--- src/rtl/mem_port_arbiter_pkg.sv ---
// Shared types for the memory-port arbiter: FSM states and port owner.
// No logic, types and constants only.
// Imported by mem_port_arbiter and its streak counter.
package mem_port_arbiter_pkg;

  typedef enum logic [1:0] {
    IDLE    = 2'd0,
    ISSUE   = 2'd1,
    WAIT_RD = 2'd2
  } arb_state_t;

  typedef enum logic {
    OWN_FETCH = 1'b0,
    OWN_DATA  = 1'b1
  } owner_t;

  // Wide enough for STREAK_MAX up to 15.
  localparam int STREAK_W = 4;

endpackage

--- src/rtl/mem_port_arbiter_starvation_counter.sv ---
// Saturating count of data grants given while fetch was waiting.
// Count updates one cycle after i_inc/i_clr; o_at_max is a combinational decode of the count.
// No backpressure: clear wins over increment, increment holds at MAX.
module mem_port_arbiter_starvation_counter
  import mem_port_arbiter_pkg::*;
#(
  parameter int MAX = 4,
  parameter int W   = STREAK_W
) (
  input  logic clk,
  input  logic rst,
  input  logic i_clr,
  input  logic i_inc,
  output logic o_at_max
);

  localparam logic [W-1:0] L_MAX = W'(MAX);

  logic [W-1:0] r_count;

  // Streak register: clear has priority, increment saturates at MAX.
  always_ff @(posedge clk) begin
    if (rst) begin
      r_count <= '0;
    end else if (i_clr) begin
      r_count <= '0;
    end else if (i_inc && (r_count != L_MAX)) begin
      r_count <= r_count + 1'b1;
    end
  end

  assign o_at_max = (r_count == L_MAX);

endmodule

--- src/rtl/mem_port_arbiter.sv ---
// Shares one memory port between fetch (read) and load/store, one transaction at a time.
// mem_req rises the cycle after a request is seen in IDLE; gnt on mem_ready, rvalid/done on mem_rvalid.
// mem_* held stable until mem_ready; requesters hold req until gnt; fetch forced in after STREAK_MAX data wins.
module mem_port_arbiter
  import mem_port_arbiter_pkg::*;
#(
  parameter int ADDR_W     = 32,
  parameter int DATA_W     = 32,
  parameter int STREAK_MAX = 4
) (
  input  logic                  clk,
  input  logic                  rst,
  input  logic                  i_req,
  input  logic [ADDR_W-1:0]     i_addr,
  output logic                  i_gnt,
  output logic                  i_rvalid,
  output logic [DATA_W-1:0]     i_rdata,
  input  logic                  i_flush,
  input  logic                  d_req,
  input  logic                  d_we,
  input  logic [ADDR_W-1:0]     d_addr,
  input  logic [DATA_W-1:0]     d_wdata,
  input  logic [DATA_W/8-1:0]   d_wstrb,
  output logic                  d_gnt,
  output logic                  d_done,
  output logic [DATA_W-1:0]     d_rdata,
  output logic                  mem_req,
  output logic                  mem_we,
  output logic [ADDR_W-1:0]     mem_addr,
  output logic [DATA_W-1:0]     mem_wdata,
  output logic [DATA_W/8-1:0]   mem_wstrb,
  input  logic                  mem_ready,
  input  logic                  mem_rvalid,
  input  logic [DATA_W-1:0]     mem_rdata
);

  localparam int STRB_W = DATA_W / 8;

  arb_state_t          r_state;
  arb_state_t          w_state_nxt;
  owner_t              r_owner;
  logic                r_drop;
  logic                r_mem_req;
  logic                r_mem_we;
  logic [ADDR_W-1:0]   r_mem_addr;
  logic [DATA_W-1:0]   r_mem_wdata;
  logic [STRB_W-1:0]   r_mem_wstrb;

  logic                w_at_max;
  logic                w_fetch_wins;
  logic                w_arb;
  logic                w_hs;
  logic                w_fetch_busy;
  logic                w_fetch_resp;
  logic                w_streak_inc;
  logic                w_streak_clr;
  logic                w_i_gnt;
  logic                w_d_gnt;
  logic                w_i_rvalid;
  logic                w_d_done;

  // Data normally wins; fetch wins when alone or when its wait streak is exhausted.
  assign w_fetch_wins = i_req & (~d_req | w_at_max);
  assign w_arb        = (r_state == IDLE) & (i_req | d_req);
  assign w_hs         = (r_state == ISSUE) & mem_ready;
  assign w_fetch_busy = (r_owner == OWN_FETCH) & ((r_state == ISSUE) | (r_state == WAIT_RD));
  assign w_fetch_resp = (r_state == WAIT_RD) & mem_rvalid & (r_owner == OWN_FETCH);

  // Streak counts data grants that overtook a waiting fetch.
  assign w_streak_inc = w_hs & (r_owner == OWN_DATA) & i_req;
  assign w_streak_clr = (w_hs & (r_owner == OWN_FETCH)) | ((r_state == IDLE) & ~i_req);

  mem_port_arbiter_starvation_counter #(
    .MAX (STREAK_MAX),
    .W   (STREAK_W)
  ) u_streak (
    .clk      (clk),
    .rst      (rst),
    .i_clr    (w_streak_clr),
    .i_inc    (w_streak_inc),
    .o_at_max (w_at_max)
  );

  // FSM state register.
  always_ff @(posedge clk) begin
    if (rst) begin
      r_state <= IDLE;
    end else begin
      r_state <= w_state_nxt;
    end
  end

  // Next state and handshake pulses; a store completes on its own accept cycle.
  always_comb begin
    w_state_nxt = r_state;
    w_i_gnt     = 1'b0;
    w_d_gnt     = 1'b0;
    w_i_rvalid  = 1'b0;
    w_d_done    = 1'b0;
    case (r_state)
      IDLE: begin
        if (i_req || d_req) begin
          w_state_nxt = ISSUE;
        end
      end
      ISSUE: begin
        if (mem_ready) begin
          if (r_owner == OWN_FETCH) begin
            w_i_gnt     = 1'b1;
            w_state_nxt = WAIT_RD;
          end else begin
            w_d_gnt = 1'b1;
            if (r_mem_we) begin
              w_d_done    = 1'b1;
              w_state_nxt = IDLE;
            end else begin
              w_state_nxt = WAIT_RD;
            end
          end
        end
      end
      WAIT_RD: begin
        if (mem_rvalid) begin
          if (r_owner == OWN_FETCH) begin
            // A flush arriving with the response still kills it.
            w_i_rvalid = ~(r_drop | i_flush);
          end else begin
            w_d_done = 1'b1;
          end
          w_state_nxt = IDLE;
        end
      end
      default: begin
        w_state_nxt = IDLE;
      end
    endcase
  end

  // Request registers: capture the winner in IDLE, hold until accepted; track flushed fetches.
  always_ff @(posedge clk) begin
    if (rst) begin
      r_mem_req   <= 1'b0;
      r_mem_we    <= 1'b0;
      r_mem_addr  <= '0;
      r_mem_wdata <= '0;
      r_mem_wstrb <= '0;
      r_owner     <= OWN_FETCH;
      r_drop      <= 1'b0;
    end else begin
      if (w_arb) begin
        r_mem_req <= 1'b1;
        if (w_fetch_wins) begin
          r_owner     <= OWN_FETCH;
          r_mem_we    <= 1'b0;
          r_mem_addr  <= i_addr;
          r_mem_wdata <= '0;
          r_mem_wstrb <= '0;
        end else begin
          r_owner     <= OWN_DATA;
          r_mem_we    <= d_we;
          r_mem_addr  <= d_addr;
          r_mem_wdata <= d_wdata;
          r_mem_wstrb <= d_wstrb;
        end
      end else if (w_hs) begin
        r_mem_req <= 1'b0;
      end

      if (w_fetch_resp) begin
        r_drop <= 1'b0;
      end else if (i_flush && w_fetch_busy) begin
        r_drop <= 1'b1;
      end
    end
  end

  // Handshake pulses are forced low while reset is held, whatever the state.
  assign i_gnt     = w_i_gnt & ~rst;
  assign d_gnt     = w_d_gnt & ~rst;
  assign i_rvalid  = w_i_rvalid & ~rst;
  assign d_done    = w_d_done & ~rst;

  assign i_rdata   = mem_rdata;
  assign d_rdata   = mem_rdata;

  assign mem_req   = r_mem_req;
  assign mem_we    = r_mem_we;
  assign mem_addr  = r_mem_addr;
  assign mem_wdata = r_mem_wdata;
  assign mem_wstrb = r_mem_wstrb;

endmodule
--- config.mk ---
export PLATFORM = asap7
export DESIGN_NAME = mem_port_arbiter
export DESIGN_NICKNAME = d
export VERILOG_FILES = /design/src/rtl/mem_port_arbiter_pkg.sv /design/src/rtl/mem_port_arbiter_starvation_counter.sv /design/src/rtl/mem_port_arbiter.sv
export SDC_FILE = /design/constraint.sdc
export NUM_CORES = 1
export LEC_CHECK = 0
export BUFFER_PORTS_ARGS = -buffer_cell BUFx2_ASAP7_75t_R
export CAP_MARGIN = 20
export CORE_MARGIN = 1
export CORE_UTILIZATION = 27
export CORNER = TC
export DETAILED_ROUTE_END_ITERATION = 16
export HOLD_SLACK_MARGIN = 5.0
export PLACE_DENSITY = 0.61
export SLEW_MARGIN = 25
export SYNTH_ARGS = -nofsm -noshare
export SYNTH_HDL_FRONTEND = slang
export SYNTH_SLANG_ARGS = --single-unit
--- constraint.sdc ---
# times in ps, capacitances in fF
create_clock -name clk -period 300 [get_ports clk]
set_clock_uncertainty 15 [all_clocks]
set_input_delay 30 -clock clk [delete_from_list [all_inputs] [get_ports clk]]
set_output_delay 30 -clock clk [all_outputs]
set_load 1 [all_outputs]
--- asap7_excerpts/config.mk ---
# Excerpt of asap7/config.mk
# A value set with ?= is a default, which the design's own settings replace.
export DONT_USE_CELLS          = *x1p*_ASAP7* *xp*_ASAP7*
export DONT_USE_CELLS          += SDF* ICG*
export MIN_ROUTING_LAYER       ?= M2
export MIN_CLK_ROUTING_LAYER   ?= M4
export MAX_ROUTING_LAYER       ?= M7
--- asap7_excerpts/tech.lef ---
# Excerpt of asap7/lef/asap7_tech_1x_201209.lef
LAYER M2
  TYPE ROUTING ;
  DIRECTION HORIZONTAL ;
  WIDTH 0.018 ;
  PITCH 0.045 0.036 ;
END M2
LAYER M3
  TYPE ROUTING ;
  DIRECTION VERTICAL ;
  PITCH 0.036 ;
  WIDTH 0.018 ;
END M3
LAYER M4
  TYPE ROUTING ;
  DIRECTION HORIZONTAL ;
  PITCH 0.048 ;
  WIDTH 0.024 ;
END M4
LAYER M5
  TYPE ROUTING ;
  DIRECTION VERTICAL ;
  PITCH 0.048 ;
  WIDTH 0.024 ;
END M5
LAYER M6
  TYPE ROUTING ;
  DIRECTION HORIZONTAL ;
  PITCH 0.064 ;
  WIDTH 0.032 ;
END M6
LAYER M7
  TYPE ROUTING ;
  DIRECTION VERTICAL ;
  PITCH 0.064 ;
  WIDTH 0.032 ;
  TYPE ROUTING ;
  DIRECTION VERTICAL ;
END M7
# Excerpt of asap7/lef/asap7sc7p5t_28_R_1x_220121a.lef
SITE asap7sc7p5t
  CLASS CORE ;
  SIZE 0.054 BY 0.270 ;
END asap7sc7p5t
--- asap7_excerpts/setRC.tcl ---
# Excerpt of asap7/setRC.tcl
# kohm/um and fF/um, for estimates until the routed wires are extracted.
set_layer_rc -layer M2 -resistance 4.62311E-02 -capacitance 1.84542E-01
set_layer_rc -layer M3 -resistance 3.63251E-02 -capacitance 1.53955E-01
set_layer_rc -layer M4 -resistance 2.03083E-02 -capacitance 1.89434E-01
set_layer_rc -layer M5 -resistance 1.93005E-02 -capacitance 1.71593E-01
set_layer_rc -layer M6 -resistance 1.18619E-02 -capacitance 1.76146E-01
set_layer_rc -layer M7 -resistance 1.25311E-02 -capacitance 1.47030E-01
set_wire_rc -signal -resistance 3.23151E-02 -capacitance 1.73323E-01
set_wire_rc -clock -resistance 5.13971E-02 -capacitance 1.44549E-01
--- asap7_excerpts/cells.lib ---
/* An excerpt, not the whole library; the values are those that the flow read. It holds, for a
   selection of cell families, the type with the most instances after synthesis (run 1). It also
   covers part of the worst setup path after layout (run 1). Delay tables are given for some arcs of
   that path. Of an arc's conditions, only those that set its delay on the path are kept. All files
   have the units and conditions of the first. Everything else is left out. */
/* asap7/lib/NLDM/asap7sc7p5t_INVBUF_RVT_TT_nldm_220122.lib.gz */
library (asap7sc7p5t_INVBUF_RVT_TT_nldm_211120) {
  delay_model : table_lookup;
  capacitive_load_unit (1,ff);
  leakage_power_unit : "1pW";
  time_unit : "1ps";
  voltage_unit : "1V";
  nom_temperature : 25;
  nom_voltage : 0.7;
  operating_conditions (PVT_0P7V_25C) {
    process : 1;
    temperature : 25;
    voltage : 0.7;
  }
  lu_table_template (delay_template_7x7_x1) {
    variable_1 : input_net_transition;
    variable_2 : total_output_net_capacitance;
  }
  cell (BUFx10_ASAP7_75t_R) {
    area : 0.20412;
    pin (Y) {
      direction : output;
      function : "A";
      timing () {
        related_pin : "A";
        timing_sense : positive_unate;
        timing_type : combinational;
        cell_rise (delay_template_7x7_x1) {
          index_1 ("5, 10, 20, 40, 80, 160, 320");
          index_2 ("5.76, 11.52, 23.04, 46.08, 92.16, 184.32, 368.64");
          values ( \
            "19.7543, 22.9101, 28.3216, 38.2094, 57.3799, 95.3904, 171.286", \
            "21.4268, 24.5801, 29.9864, 39.885, 59.0502, 97.078, 172.979", \
            "24.9886, 28.1147, 33.5254, 43.3769, 62.5371, 100.559, 176.467", \
            "31.2305, 34.4001, 39.7424, 49.6565, 68.8049, 106.845, 182.744", \
            "39.9578, 43.2775, 48.8141, 58.7507, 77.9199, 115.952, 191.761", \
            "51.815, 55.4452, 61.2113, 71.3263, 90.4453, 128.637, 204.205", \
            "66.8494, 71.0219, 77.3301, 87.8187, 106.78, 144.551, 220.366" \
          );
        }
      }
    }
    pin (A) {
      direction : input;
      capacitance : 1.20694;
      rise_capacitance : 1.20694;
      fall_capacitance : 1.20673;
    }
  }
  cell (BUFx2_ASAP7_75t_R) {
    area : 0.0729;
    leakage_power () {
      value : 136.426;
    }
    pin (Y) {
      direction : output;
      function : "A";
    }
    pin (A) {
      direction : input;
      capacitance : 0.534279;
      rise_capacitance : 0.534279;
      fall_capacitance : 0.53423;
    }
  }
  cell (INVx1_ASAP7_75t_R) {
    area : 0.04374;
    leakage_power () {
      value : 51.1588;
    }
    pin (Y) {
      direction : output;
      function : "!A";
    }
    pin (A) {
      direction : input;
      capacitance : 0.619928;
      rise_capacitance : 0.619928;
      fall_capacitance : 0.619647;
    }
  }
}
/* asap7/lib/NLDM/asap7sc7p5t_OA_RVT_TT_nldm_211120.lib.gz */
library (asap7sc7p5t_OA_RVT_TT_nldm_211120) {
  lu_table_template (delay_template_7x7_x1) {
    variable_1 : input_net_transition;
    variable_2 : total_output_net_capacitance;
  }
  cell (OA22x2_ASAP7_75t_R) {
    area : 0.1458;
    pin (Y) {
      direction : output;
      function : "(A1 * B1) + (A1 * B2) + (A2 * B1) + (A2 * B2)";
      timing () {
        related_pin : "A2";
        timing_sense : positive_unate;
        timing_type : combinational;
        when : "(!A1 * B1 * !B2)";
        cell_rise (delay_template_7x7_x1) {
          index_1 ("5, 10, 20, 40, 80, 160, 320");
          index_2 ("1.44, 2.88, 5.76, 11.52, 23.04, 46.08, 92.16");
          values ( \
            "21.5104, 25.1946, 31.5723, 43.3369, 66.2522, 111.816, 202.794", \
            "23.1449, 26.7919, 33.1715, 44.9484, 67.8226, 113.386, 204.37", \
            "26.2192, 29.8664, 36.2173, 47.9956, 70.9249, 116.486, 207.471", \
            "31.7902, 35.4955, 41.917, 53.6861, 76.6299, 122.221, 213.212", \
            "39.3776, 43.1541, 49.6115, 61.54, 84.6031, 130.215, 221.166", \
            "49.5708, 53.6095, 60.2126, 72.0889, 95.1132, 141.083, 231.927", \
            "62.64, 67.2292, 74.1084, 85.8995, 109.002, 154.802, 246.02" \
          );
        }
      }
    }
    pin (A1) {
      direction : input;
      capacitance : 0.547235;
      rise_capacitance : 0.540577;
      fall_capacitance : 0.547235;
    }
    pin (A2) {
      direction : input;
      capacitance : 0.585863;
      rise_capacitance : 0.585863;
      fall_capacitance : 0.585277;
    }
    pin (B1) {
      direction : input;
      capacitance : 0.500152;
      rise_capacitance : 0.500072;
      fall_capacitance : 0.500152;
    }
    pin (B2) {
      direction : input;
      capacitance : 0.554659;
      rise_capacitance : 0.554659;
      fall_capacitance : 0.547861;
    }
  }
}
/* asap7/lib/NLDM/asap7sc7p5t_SEQ_RVT_TT_nldm_220123.lib */
library (asap7sc7p5t_SEQ_RVT_TT_nldm_220123) {
  cell (DFFHQNx1_ASAP7_75t_R) {
    area : 0.2916;
    leakage_power () {
      value : 229.737;
    }
    pin (QN) {
      direction : output;
      function : "IQN";
    }
    pin (CLK) {
      direction : input;
      capacitance : 0.474736;
      rise_capacitance : 0.474467;
      fall_capacitance : 0.474736;
    }
    pin (D) {
      direction : input;
      capacitance : 0.558822;
      rise_capacitance : 0.558822;
      fall_capacitance : 0.555706;
    }
    ff (IQN,IQNN) {
      clocked_on : "CLK";
      next_state : "!D";
    }
  }
}
/* asap7/lib/NLDM/asap7sc7p5t_SIMPLE_RVT_TT_nldm_211120.lib.gz */
library (asap7sc7p5t_SIMPLE_RVT_TT_nldm_211120) {
  lu_table_template (delay_template_7x7_x1) {
    variable_1 : input_net_transition;
    variable_2 : total_output_net_capacitance;
  }
  cell (AND3x1_ASAP7_75t_R) {
    area : 0.08748;
    leakage_power () {
      value : 100.76;
    }
    pin (Y) {
      direction : output;
      function : "(A * B * C)";
    }
    pin (A) {
      direction : input;
      capacitance : 0.589755;
      rise_capacitance : 0.589102;
      fall_capacitance : 0.589755;
    }
    pin (B) {
      direction : input;
      capacitance : 0.553015;
      rise_capacitance : 0.553015;
      fall_capacitance : 0.541101;
    }
    pin (C) {
      direction : input;
      capacitance : 0.55229;
      rise_capacitance : 0.55229;
      fall_capacitance : 0.539277;
    }
  }
  cell (AND4x1_ASAP7_75t_R) {
    area : 0.10206;
    pin (Y) {
      direction : output;
      function : "(A * B * C * D)";
      timing () {
        related_pin : "D";
        timing_sense : positive_unate;
        timing_type : combinational;
        cell_rise (delay_template_7x7_x1) {
          index_1 ("5, 10, 20, 40, 80, 160, 320");
          index_2 ("0.72, 1.44, 2.88, 5.76, 11.52, 23.04, 46.08");
          values ( \
            "29.5886, 33.749, 40.7354, 53.0173, 76.1411, 121.677, 212.504", \
            "30.4969, 34.6569, 41.6379, 53.9234, 77.0467, 122.586, 213.414", \
            "32.0554, 36.2086, 43.1849, 55.4628, 78.6047, 124.145, 214.974", \
            "34.6562, 38.8643, 45.865, 58.1706, 81.3226, 126.866, 217.701", \
            "38.5655, 42.8539, 50.0161, 62.5208, 85.8363, 131.424, 222.226", \
            "44.3207, 48.7929, 56.1568, 68.806, 92.2608, 138.17, 229.015", \
            "52.2976, 57.1565, 64.9363, 77.9742, 101.703, 147.589, 238.849" \
          );
        }
      }
    }
    pin (A) {
      direction : input;
      capacitance : 0.59462;
      rise_capacitance : 0.593463;
      fall_capacitance : 0.59462;
    }
    pin (B) {
      direction : input;
      capacitance : 0.552521;
      rise_capacitance : 0.552521;
      fall_capacitance : 0.541169;
    }
    pin (C) {
      direction : input;
      capacitance : 0.549304;
      rise_capacitance : 0.549304;
      fall_capacitance : 0.53609;
    }
    pin (D) {
      direction : input;
      capacitance : 0.567779;
      rise_capacitance : 0.567779;
      fall_capacitance : 0.554802;
    }
  }
  cell (OR3x1_ASAP7_75t_R) {
    area : 0.08748;
    leakage_power () {
      value : 98.7865;
    }
    pin (Y) {
      direction : output;
      function : "(A) + (B) + (C)";
    }
    pin (A) {
      direction : input;
      capacitance : 0.591509;
      rise_capacitance : 0.591509;
      fall_capacitance : 0.589412;
    }
    pin (B) {
      direction : input;
      capacitance : 0.553062;
      rise_capacitance : 0.541743;
      fall_capacitance : 0.553062;
    }
    pin (C) {
      direction : input;
      capacitance : 0.553348;
      rise_capacitance : 0.540973;
      fall_capacitance : 0.553348;
    }
  }
}
== Word level (Yosys, flattened, before mapping) ==
Cells that the tools add are included.
Storage, ports and cells
  register bits after elaboration: 78
  bits in latches: 0
  bits in writable memories: 0
  memory bits (read-only): 0
  bits of input ports: 140
  output and inout port bits: 138
  word-level logic and storage cells: 76
  memories kept: 0
Operators by class
  add/sub/neg operators: 1
  $mul: 0
  div/mod/pow operators: 0
  $lt $le $gt $ge: 0
  equality and inequality tests: 7
  shifts and indexed selects: 0
  muxes and demuxes: 27
  bitwise operators: 24
  reductions and logical operators: 8
Operator list (count)
  $mux W32: 2
  $mux W1: 17
  $and A1 B1 Y1: 14
  $mux W2: 5
  $pmux W2 S3: 1
  $not A1 Y1: 5
  $or A1 B1 Y1: 5
  $add A4 B1 Y4 const B: 1
  $eq A4 B3 Y1 const B: 1
  $mux W4: 1
  $ne A2 B2 Y1 const B: 2
  $ne A4 B3 Y1 const B: 1
  $reduce_or A2 Y1: 2
  $reduce_and A3 Y1: 1
  $eq A2 B1 Y1 const B: 1
  $eq A2 B2 Y1 const B: 1
  $logic_and A1 B1 Y1: 2
  $logic_not A2 Y1: 1
  $ne A2 B1 Y1 const B: 1
  $pmux W1 S2: 1
  $reduce_bool A2 Y1: 1
  $logic_or A1 B1 Y1: 1

== Longest topological paths before layout ==
Gate-level depths: netlist (run 1).
  depth after elaboration: 6
  depth in mapped cells: 6
  gate-level depth less buffers: 4

== Modules after synthesis ==
Synthesis (run 1) repeated with hierarchy kept, for this count alone.
Unflattened totals
  cell total of the unflattened synthesis: 470
  area total of the unflattened synthesis: 56.425 um^2
Modules (own cells, without submodules)
  mem_port_arbiter: times used 1, cells each 444, area each 52.882 um^2, seq. area each 21.578 um^2
  mem_port_arbiter_starvation_counter: times used 1, cells each 26, area each 3.543 um^2, seq. area each 1.166 um^2

== Worst setup path before layout (run 1) ==
OpenSTA, ideal clock, no wires.
  kind: register -> register
  from: reg u_streak.r_count[1]
  to: reg r_mem_wdata[10] (netlist: mem_wdata[10])
  library setup time: 6.3 ps
  arrival: 229.7 ps
  required time: 278.7 ps
  slack: 48.9 ps
  stages on the path, launching flop included: 7
  buffers on the path: 2
  period minus slack after synthesis: 251.1 ps
  path through: DFFHQNx1 -> INVx2 -> OR4x2 -> AO21x1 -> BUFx6f -> BUFx6f -> AO32x1
On the way
  cells in the longest elaborated chain, start to end: 4
Ends and longest elaborated chain
  from (decl): line mem_port_arbiter_starvation_counter.sv:19  | logic [W-1:0] r_count;
  from (signal assigned): line mem_port_arbiter_starvation_counter.sv:28  | r_count <= r_count + 1'b1;
  $eq A4 B3 Y1: line mem_port_arbiter_starvation_counter.sv:32  | assign o_at_max = (r_count == L_MAX);
  $or A1 B1 Y1: line mem_port_arbiter.sv:63  | assign w_fetch_wins = i_req & (~d_req | w_at_max);
  $and A1 B1 Y1: line mem_port_arbiter.sv:63
  $mux W32: line mem_port_arbiter.sv:152  | if (w_fetch_wins) begin
  to (signal assigned): line mem_port_arbiter.sv:162  | r_mem_wdata <= d_wdata;
  to (decl): line mem_port_arbiter.sv:46  | logic [DATA_W-1:0] r_mem_wdata;
Every way passes these cells.
A chain may end at the register's enable or synchronous reset.

== Final worst setup path (run 1) ==
  from: reg r_state[1]
  to: reg r_mem_addr[5] (netlist: mem_addr[5])
On the way
  cells in the longest elaborated chain, start to end: 2
Ends and longest elaborated chain
  from (decl): line mem_port_arbiter.sv:39  | arb_state_t r_state;
  from (signal assigned): line mem_port_arbiter.sv:89  | r_state <= w_state_nxt;
  $logic_not A2 Y1: line mem_port_arbiter.sv:64  | assign w_arb = (r_state == IDLE) & (i_req | d_req);
  $and A1 B1 Y1: line mem_port_arbiter.sv:64
  to (signal assigned): line mem_port_arbiter.sv:155  | r_mem_addr <= i_addr;
  to (signal assigned): line mem_port_arbiter.sv:161  | r_mem_addr <= d_addr;
  to (decl): line mem_port_arbiter.sv:45  | logic [ADDR_W-1:0] r_mem_addr;
Every way passes these cells.

== Use of the excerpt's cells after synthesis (run 1) ==
Instances and area
  BUFx2: count 104, total area 7.582 um^2
  INVx1: count 83, total area 3.630 um^2
  DFFHQNx1: count 78, total area 22.745 um^2
  OR3x1: count 68, total area 5.949 um^2
  AND3x1: count 44, total area 3.849 um^2
  AND4x1: count 34, total area 3.470 um^2
  OA22x2: count 32, total area 4.666 um^2
  other types (20): count 114, total area 12.291 um^2
  all cells: count 557, total area 64.181 um^2

== Slew, load and delay along the final worst setup path (run 1) ==
With extracted wires. A load is pins plus wire; the timer also models wire resistance, so a delay can differ from the table's value at that load.
Launch
  kind: register -> register
  launch clock arrival: 64.9 ps
Arc by arc
  DFFHQNx2: timing arc CLK to QN, edges rise to fall, input wire delay 0.0 ps, input slew 26.4 ps, load capacitance 3.28 fF, cell delay 71.1 ps
  BUFx4f: timing arc A to Y, edges fall to fall, input wire delay 0.3 ps, input slew 32.1 ps, load capacitance 4.37 fF, cell delay 28.1 ps
  NAND2x2: timing arc A to Y, edges fall to rise, input wire delay 0.3 ps, input slew 13.0 ps, load capacitance 2.50 fF, cell delay 15.2 ps
  OR3x1: timing arc C to Y, edges rise to rise, input wire delay 0.3 ps, input slew 18.3 ps, load capacitance 1.30 fF, cell delay 21.1 ps
  BUFx10: timing arc A to Y, edges rise to rise, input wire delay 0.1 ps, input slew 15.1 ps, load capacitance 26.60 fF, cell delay 26.9 ps
  OA22x2: timing arc A2 to Y, edges rise to rise, input wire delay 14.4 ps, input slew 55.1 ps, load capacitance 0.73 fF, cell delay 32.8 ps
  BUFx2: timing arc A to Y, edges rise to rise, input wire delay 0.1 ps, input slew 10.1 ps, load capacitance 0.73 fF, cell delay 17.3 ps
  AND4x1: timing arc D to Y, edges rise to rise, input wire delay 0.1 ps, input slew 7.6 ps, load capacitance 0.78 fF, cell delay 30.4 ps
  BUFx2: timing arc A to Y, edges rise to rise, input wire delay 0.1 ps, input slew 14.9 ps, load capacitance 0.69 fF, cell delay 18.8 ps
At the end point
  arrival: 342.3 ps
  required time: 338.3 ps
  slack: -4.1 ps

==> flow_metrics.py, run 1 <==
metrics = {
    "outcome": {
        "status": "finished, violations left",
        "violations": "setup timing",
    },
    "timing": {
        "setup_viol": 5,
        "worst_pin_slew_ps": 100,
        "rsz0062_at_grt": "true",
        "period_minus_slack_ps": 304,
        "hold_viol_final": 0,
        "max_slew_margin": 0.686,
        "post-route-period-util": 1.01,
        "setup_ws_ps": -4.05,
        "slew_violations": 0,
        "fmax_mhz": 3290,
        "timing.hold.ws_ps": 8.45,
    },
    "setup_path": {
        "max_stage_delay_ps": 71,
        "critPathMaxFanout": 32,
        "cpMostUsedCell": "BUFx2",
        "critical_path.top_delay_family": "buffers and inverters",
        "cp-end-kind": "flip-flop",
        "worstPathRequired_ps": 338,
        "arrival_ps": 342,
        "slowest_stage": "DFFHQNx2",
        "crit_buf_inv": 4,
        "rrSetupSlack_ps": -4,
        "startpoint_type": "flip-flop",
        "crit_type": "reg2reg",
        "cp_cell_sequence": "BUFx4f -> NAND2x2 -> OR3x1 -> BUFx10 -> OA22x2 -> BUFx2 -> AND4x1 -> BUFx2",
    },
    "finish": {
        "final_cell_mix": "BUFx2, INVx1, DFFHQNx1, OR3x1, AND3x1",
        "layout_commonest_cell": "BUFx2",
        "layout-drive-gt1-share": 0.597,
        "nets": 1013,
        "antenna_cells": 0,
        "final_cells": 989,
        "nFillCells": 1117,
        "final_util": 0.396,
        "syn_to_final_growth_pct": 43.5,
    },
    "die": {
        "die_w_um": 17.4,
        "start_util": 0.276,
        "chipHeight_um": 17.4,
        "ios": 278,
        "coreArea_um2": 233,
        "dieArea_um2": 303,
        "rows": 56,
    },
    "detailed_routing": {
        "wl_m4_um": 246,
        "vias": 6456,
        "via_per_inst": 6.53,
        "m3_length_um": 848,
        "postRouteAntennaNets": 0,
        "wl_m2_um": 723,
        "drtIter0Drc": 142,
        "first_pass_iters": 4,
        "wirelength_mm": 1.90,
        "drc": 0,
        "avgRoutedWirePerCell_um": 1.92,
    },
    "synth": {
        "synth_nets": 697,
        "ys_seq_area_frac": 0.354,
        "syn-instance-count": 557,
        "synth_warnings": 1,
        "ys_ff_latch": 78,
        "ys_types": 27,
        "synth_area_um2": 64.2,
        "avgSynthCellArea_um2": 0.115,
    },
    "power_and_ir_drop": {
        "cellPowerDensity_nw_per_um2": 8740,
        "vdd.ir_drop.worst_uv": 2030,
        "leakage_nw": 83.0,
    },
    "clock_network": {
        "cts_buffers": 9,
        "cts.htree.levels": 3,
        "cts-root-buf": "BUFx4",
        "clockBufferDepth": 2,
        "clkLatencyLatePin_ps": 65,
        "cts_tree": "built",
        "cts.clk_slew.worst_paths_ps": 26,
        "cts_num_sinks": 78,
    },
    "placed_design": {
        "gp_congestion": 0.531,
        "dpl.hpwl_mm": 1.17,
        "place_inst": 753,
        "port_buffers": 181,
    },
    "run": {
        "maxCapViolations": 0,
    },
    "hold_path": {
        "min_path_type": "in2reg",
    },
    "global_route": {
        "grt_max_degree": 40,
        "grt_first_pass_wirelength_mm": 2.81,
        "grt_pass1_vias": 5674,
        "grt_overflow": 0,
        "grtUsageTotal": 0.0718,
    },
}
## per-layer routing
metal,vias up,GRT usage,part of all wire
M3,466,0.132,0.45
M7,-,0,0
M4,128,0.0345,0.13
M1,2525,-,-
M6,0,0.00270,0.0021
M5,36,0.0241,0.041
M2,3301,0.161,0.38
## tightest hold or removal path, stage by stage
cell and delay (ps):
BUFx2 16, OR3x1 25, AND4x1 15, BUFx2 17
## path summary, 6_finish.rpt
kind	startpoint	end	depth (start not counted)
worst max-delay path	r_state[1]	mem_addr[5]	8
worst min-delay path	d_addr[22]	mem_addr[22]	4
worst max register to register	r_state[1]	mem_addr[5]	8
worst min register to register	mem_wstrb[3]	mem_wstrb[3]	2
## final cells by class
type	count	area [um2]	area share
clock buffer	11	1.06	0.0116
clock inverter	4	0.292	0.00317
inverter	84	3.75	0.0407
multi-input combinational	282	29.5	0.320
sequential	78	22.8	0.247
tap	112	3.27	0.0355
timing repair buffer	418	31.5	0.342
## stage by stage
step,area (um2),TNS [ps],total power [mW],worst slack [ps]
2_1_floorplan,64.2,0,0.523,48.9
3_3_place_gp,74.0,0,0.579,33.3
3_5_place_dp,74.0,0,0.578,29.9
4_1_cts,87.1,0,0.789,1.60
5_1_grt,92.1,-50.6,0.830,-8.74
6_report,92.1,-12.3,0.805,-4.05
## synthesized netlist by cell type
master | count | area, um2
BUFx2 | 104 | 7.58
INVx1 | 83 | 3.63
DFFHQNx1 | 78 | 22.7
OR3x1 | 68 | 5.95
AND3x1 | 44 | 3.85
OA21x2 | 41 | 4.18
AO32x1 | 37 | 4.32
AND4x1 | 34 | 3.47
OA22x2 | 32 | 4.67
BUFx3 | 6 | 0.525
AND2x2 | 5 | 0.437
AO21x1 | 4 | 0.350
NAND2x1 | 4 | 0.350
BUFx6f | 3 | 0.437
NOR2x1 | 2 | 0.175
AND5x1 | 1 | 0.117
AOI221x1 | 1 | 0.204
INVx2 | 1 | 0.0583
NOR3x1 | 1 | 0.160
OA211x2 | 1 | 0.117
OAI21x1 | 1 | 0.117
OR2x2 | 1 | 0.0875
OR4x1 | 1 | 0.102
OR4x2 | 1 | 0.117
OR5x1 | 1 | 0.117
XNOR2x2 | 1 | 0.160
XOR2x2 | 1 | 0.160
## where the power goes
| part | switching, mW | internal [mW] | total [mW] |
|---|---|---|---|
| clock | 0.111 | 0.0660 | 0.177 |
| sequential | 0.00903 | 0.346 | 0.355 |
| combinational | 0.118 | 0.155 | 0.273 |
| total | 0.238 | 0.567 | 0.805 |
## state kept, by name, indices dropped and copies added, names as in the netlist
signal and flops:
mem_req 1, u_streak.r_count 4, mem_wdata 32, mem_we 1
r_owner 1, r_state 2, mem_wstrb 4, mem_addr 32
r_drop 1
## cells by family (layout without fill, tap and decap cells)
| kind of cell | count (synthesis) | in the layout | synth area share |
|---|---|---|---|
| buf+inv | 197 | 517 | 0.191 |
| compound gates | 117 | 117 | 0.217 |
| xor+xnor | 2 | 2 | 0.00500 |
| flops | 78 | 78 | 0.354 |
| simple gates | 163 | 163 | 0.233 |
## repair_timing
action | in CTS | in global routing
hold endpoints to repair | 73 | 22
pin swaps | 0 | 1
setup endpoints to repair | 4 | 21
hold buffers | 156 | 58
setup buffers | 3 | 4
resized for setup | 4 | 10
No activity file was read; power rests on OpenSTA's default activity.
==> run 2, diff against run 1 <==
- CORE_UTILIZATION: 27 -> 30
- PLACE_DENSITY: 0.61 -> 0.65
==> flow_metrics.py, run 2 (synthesized netlist as in run 1, its figures left out) <==
metrics = {
    "global_route": {
        "grt_max_degree": 85,
        "grt_first_pass_wirelength_mm": 2.82,
        "grt_pass1_vias": 5749,
        "grt_overflow": 0,
        "grtUsageTotal": 0.0775,
    },
    "die": {
        "die_w_um": 16.6,
        "rows": 53,
        "coreArea_um2": 209,
        "chipHeight_um": 16.6,
        "ios": 278,
        "start_util": 0.308,
        "dieArea_um2": 276,
    },
    "setup_path": {
        "crit_type": "reg2out",
        "timing.rr.start": "r_state[0]",
        "arrival_ps": 250,
        "startpoint_type": "flip-flop",
        "r2r-end": "mem_addr[17]",
        "cp-end-kind": "primary output",
        "worstPathRequired_ps": 255,
        "rrSetupSlack_ps": 12,
        "r2r_cells": 8,
        "critPathMaxFanout": 6,
    },
    "placed_design": {
        "place_area_um2": 73.7,
        "dpl.hpwl_mm": 1.12,
        "gp_congestion": 0.525,
        "place_inst": 745,
        "port_buffers": 181,
    },
    "clock_network": {
        "cts-root-buf": "BUFx4",
        "cts_buffers": 9,
        "cts_tree": "built",
        "cts.htree.levels": 3,
        "clkLatencyLatePin_ps": 66,
        "clockBufferDepth": 2,
        "cts.clk_slew.worst_paths_ps": 28,
        "cts_num_sinks": 78,
    },
    "finish": {
        "fin_area_um2": 94.7,
        "final_cell_mix": "BUFx2, INVx1, DFFHQNx1, OR3x1, AND3x1",
        "antenna_cells": 0,
        "syn_to_final_growth_pct": 47.5,
        "layout_commonest_cell": "BUFx2",
        "final_util": 0.454,
        "nets": 1040,
        "layout-drive-gt1-share": 0.608,
        "final_cells": 1011,
    },
    "timing": {
        "fin_tns_setup_ps": 0,
        "setup_viol": 0,
        "hold_viol_final": 0,
        "period_minus_slack_ps": 295,
        "slew_violations": 0,
        "max_slew_margin": 0.522,
        "worst_pin_slew_ps": 153,
        "timing.hold.ws_ps": 10.5,
        "post-route-period-util": 0.985,
        "fmax_mhz": 3380,
        "rsz0062_at_grt": "true",
    },
    "power_and_ir_drop": {
        "cellPowerDensity_nw_per_um2": 9250,
        "vdd.ir_drop.worst_uv": 2570,
        "leakage_nw": 86.0,
    },
    "hold_path": {
        "hp-start": "i_req",
        "min_path_type": "in2reg",
        "hold_depth": 3,
        "hold_end": "u_streak.r_count[0]",
    },
    "detailed_routing": {
        "top_layer_used": "M6",
        "drc": 0,
        "wl_m2_um": 715,
        "m3_length_um": 844,
        "wirelength_mm": 1.90,
        "vias": 6625,
        "via_per_inst": 6.55,
        "first_pass_iters": 4,
        "drtIter0Drc": 185,
        "avgRoutedWirePerCell_um": 1.88,
        "postRouteAntennaNets": 0,
        "wl_m4_um": 258,
    },
    "outcome": {
        "status": "finished clean",
    },
    "run": {
        "maxCapViolations": 0,
    },
}
==> run 2: cell count changes in the layout (fill, tap and decap cells not counted), moves of 2 or more <==
cell	delta
INVx6	+2
INVx5	+2
INVx3	-5
BUFx3	-3
BUFx6f	+5
BUFx2	+27
BUFx10	-2
==> run 2: power by group <==
part           total, mW  leakage [nW]  internal, mW  switching (mW)
combinational      0.281          65.7         0.161           0.120
sequential         0.355          17.5         0.346         0.00903
clock              0.240          2.80         0.113           0.128
total              0.875          86.0         0.619           0.256
==> run 2: how the worst max path moves through the flow <==
stage / from / end / slack, ps / cells after the start
final: r_state[1] / d_done / 5 / 6
after global routing: r_state[1] / d_done / -11 / 6
after CTS: r_state[0] / d_done / -3 / 6
after detailed placement: u_streak.r_count[1] / mem_wdata[1] / 39 / 5
after global placement: u_streak.r_count[1] / mem_wdata[7] / 40 / 5
after floorplan: u_streak.r_count[1] / mem_wdata[10] / 49 / 6
==> run 2: area by class of cell <==
| cell class | count | area [um2] |
|---|---|---|
| flip-flops and latches | 78 | 22.7 |
| clock inverters | 5 | 0.758 |
| multi-input cells | 282 | 29.4 |
| inverters | 84 | 3.73 |
| fillers | 967 | 114 |
| well taps | 106 | 3.09 |
| repair buffers | 445 | 33.3 |
| clock buffers | 11 | 1.56 |
==> run 2: worst max-delay path, cell delays in order (launching register included) <==
cell and delay, ps:
DFFHQNx1 57, BUFx3 25, BUFx6f 17, AND3x4 28, AO21x1 22, AND2x2 19
BUFx3 17
==> run 2: repair_timing <==
action / CTS / global route
hold buffers: 156 / 88
gates resized for setup: 3 / 5
pin swaps: 1 / 2
endpoints found under the setup margin: 4 / 3
hold endpoints to repair: 73 / 32
setup buffers: 5 / 1
==> run 2: through the flow <==
stage          worst slack (ps)  power [mW]
2_1_floorplan              48.9       0.523
3_3_place_gp               40.1       0.577
3_5_place_dp               39.0       0.577
4_1_cts                   -2.60       0.855
5_1_grt                   -10.5       0.905
6_report                   4.57       0.875
==> run 2: routing by layer <==
metal	track usage	vias up
M1	-	2580
M2	0.174	3314
M6	0.00271	0
M5	0.0191	39
M4	0.0433	129
M7	0	-
M3	0.143	563
==> run 3, diff against run 2 <==
- SETUP_SLACK_MARGIN: default -> 15.0
==> flow_metrics.py, run 3 (synthesized netlist as in run 1, its figures left out) <==
metrics = {
    "clock_network": {
        "cts_num_sinks": 78,
        "cts.htree.levels": 3,
        "clockBufferDepth": 2,
        "cts_buffers": 9,
        "cts_tree": "built",
        "cts-root-buf": "BUFx4",
        "clkLatencyLatePin_ps": 66,
        "cts.clk_slew.worst_paths_ps": 28,
    },
    "detailed_routing": {
        "first_pass_iters": 4,
        "postRouteAntennaNets": 0,
        "m3_length_um": 929,
        "drc": 0,
        "wl_m4_um": 260,
        "top_layer_used": "M6",
        "drtIter0Drc": 167,
        "wirelength_mm": 2.03,
        "wl_m2_um": 768,
        "via_per_inst": 6.64,
        "avgRoutedWirePerCell_um": 2.01,
        "vias": 6706,
    },
    "outcome": {
        "status": "finished clean",
    },
    "finish": {
        "syn_to_final_growth_pct": 48.8,
        "nets": 1039,
        "multi_input_area_um2": 29.6,
        "seq_area_um2": 22.7,
        "final_util": 0.458,
        "antenna_cells": 0,
        "final_cell_mix": "BUFx2, INVx1, DFFHQNx1, OR3x1, AND3x1",
        "nFillCells": 942,
        "layout-drive-gt1-share": 0.611,
        "layout_commonest_cell": "BUFx2",
    },
    "setup_path": {
        "timing.rr.start": "u_streak.r_count[1]",
        "arrival_ps": 250,
        "crit_type": "reg2out",
        "cp-startpoint": "r_state[1]",
        "critPathMaxFanout": 3,
        "worstPathRequired_ps": 255,
        "startpoint_type": "flip-flop",
        "cp-end-kind": "primary output",
    },
    "global_route": {
        "grt_first_pass_wirelength_mm": 2.85,
        "grtUsageTotal": 0.0784,
        "grt_max_degree": 85,
        "grt_overflow": 0,
        "grt_pass1_vias": 5820,
    },
    "power_and_ir_drop": {
        "leakage_nw": 87.5,
        "cellPowerDensity_nw_per_um2": 9190,
        "vdd.ir_drop.worst_uv": 2560,
    },
    "die": {
        "start_util": 0.308,
        "chipHeight_um": 16.6,
        "rows": 53,
        "die_w_um": 16.6,
        "ios": 278,
        "dieArea_um2": 276,
        "coreArea_um2": 209,
    },
    "timing": {
        "fin_tns_setup_ps": 0,
        "slew_violations": 0,
        "setup_ws_ps": 4.79,
        "fmax_mhz": 3390,
        "max_slew_margin": 0.517,
        "rsz0062_at_grt": "true",
        "period_minus_slack_ps": 295,
        "post-route-period-util": 0.984,
        "setup_viol": 0,
        "worst_pin_slew_ps": 155,
        "hold_viol_final": 0,
    },
    "placed_design": {
        "pre_cts_ws_ps": 39.0,
        "gp_congestion": 0.525,
        "dpl.hpwl_mm": 1.12,
        "port_buffers": 181,
    },
    "hold_path": {
        "min_path_type": "in2reg",
        "hp-start": "i_req",
    },
    "run": {
        "maxCapViolations": 0,
    },
}
==> run 3: cell count changes in the layout (fill, tap and decap cells not counted), moves of 2 or more <==
cell | before | now
BUFx2 | 423 | 410
BUFx3 | 12 | 15
BUFx10 | 1 | 3
OR3x2 | 0 | 2
OR3x1 | 68 | 66
BUFx4f | 0 | 3
BUFx4 | 9 | 11
==> run 3: routing by layer <==
layer | global-route usage | vias up
M3 | 0.146 | 559
M1 | - | 2578
M4 | 0.0422 | 132
M6 | 0.00271 | 0
M2 | 0.175 | 3401
M5 | 0.0192 | 36
M7 | 0 | -
==> run 3: worst paths after layout <==
check                                            to  slack, ps  cells past startpoint
worst max-delay path                       i_rvalid          5                      5
worst min-delay path            u_streak.r_count[0]         10                      3
worst max register to register          mem_addr[5]         20                      6
worst min register to register        mem_wdata[23]         51                      2
==> run 3: timing repair <==
action,in CTS,in global routing
setup buffers,6,6
endpoints found under the setup margin,4,10
hold buffers,156,80
pin swaps,3,6
resized for setup,9,13
hold endpoints to repair,73,32
cloned,0,5
==> run 3: worst max-delay path: stages, from the launching register on <==
cell and delay [ps]:
DFFHQNx1 57, BUFx3 25, INVx2 11, AND3x4 29
AND5x1 42, BUFx3 20
==> run 3: layout make-up <==
class,count,share of cell area
sequential,78,0.238
clock inverter,5,0.00794
inverter,84,0.0391
clock buffer,11,0.0163
multi-input combinational,282,0.310
timing repair buffer,444,0.356
tap,106,0.0324
==> run 3: stage by stage <==
stage	std cells	hold WS, ps	total power, mW	area [um2]
global placement	745	38.4	0.577	73.7
finish	1010	10.3	0.878	95.5
CTS	923	-15.9	0.853	88.3
global route	1010	6.07	0.906	95.5
floorplan	557	12.2	0.523	64.2
detailed placement	745	38.5	0.577	73.7
==> run 3: power breakdown <==
part | internal, mW | switching, mW | total [mW]
Combinational | 0.160 | 0.122 | 0.282
Sequential | 0.346 | 0.00903 | 0.355
Clock | 0.113 | 0.129 | 0.241
Total | 0.618 | 0.260 | 0.878
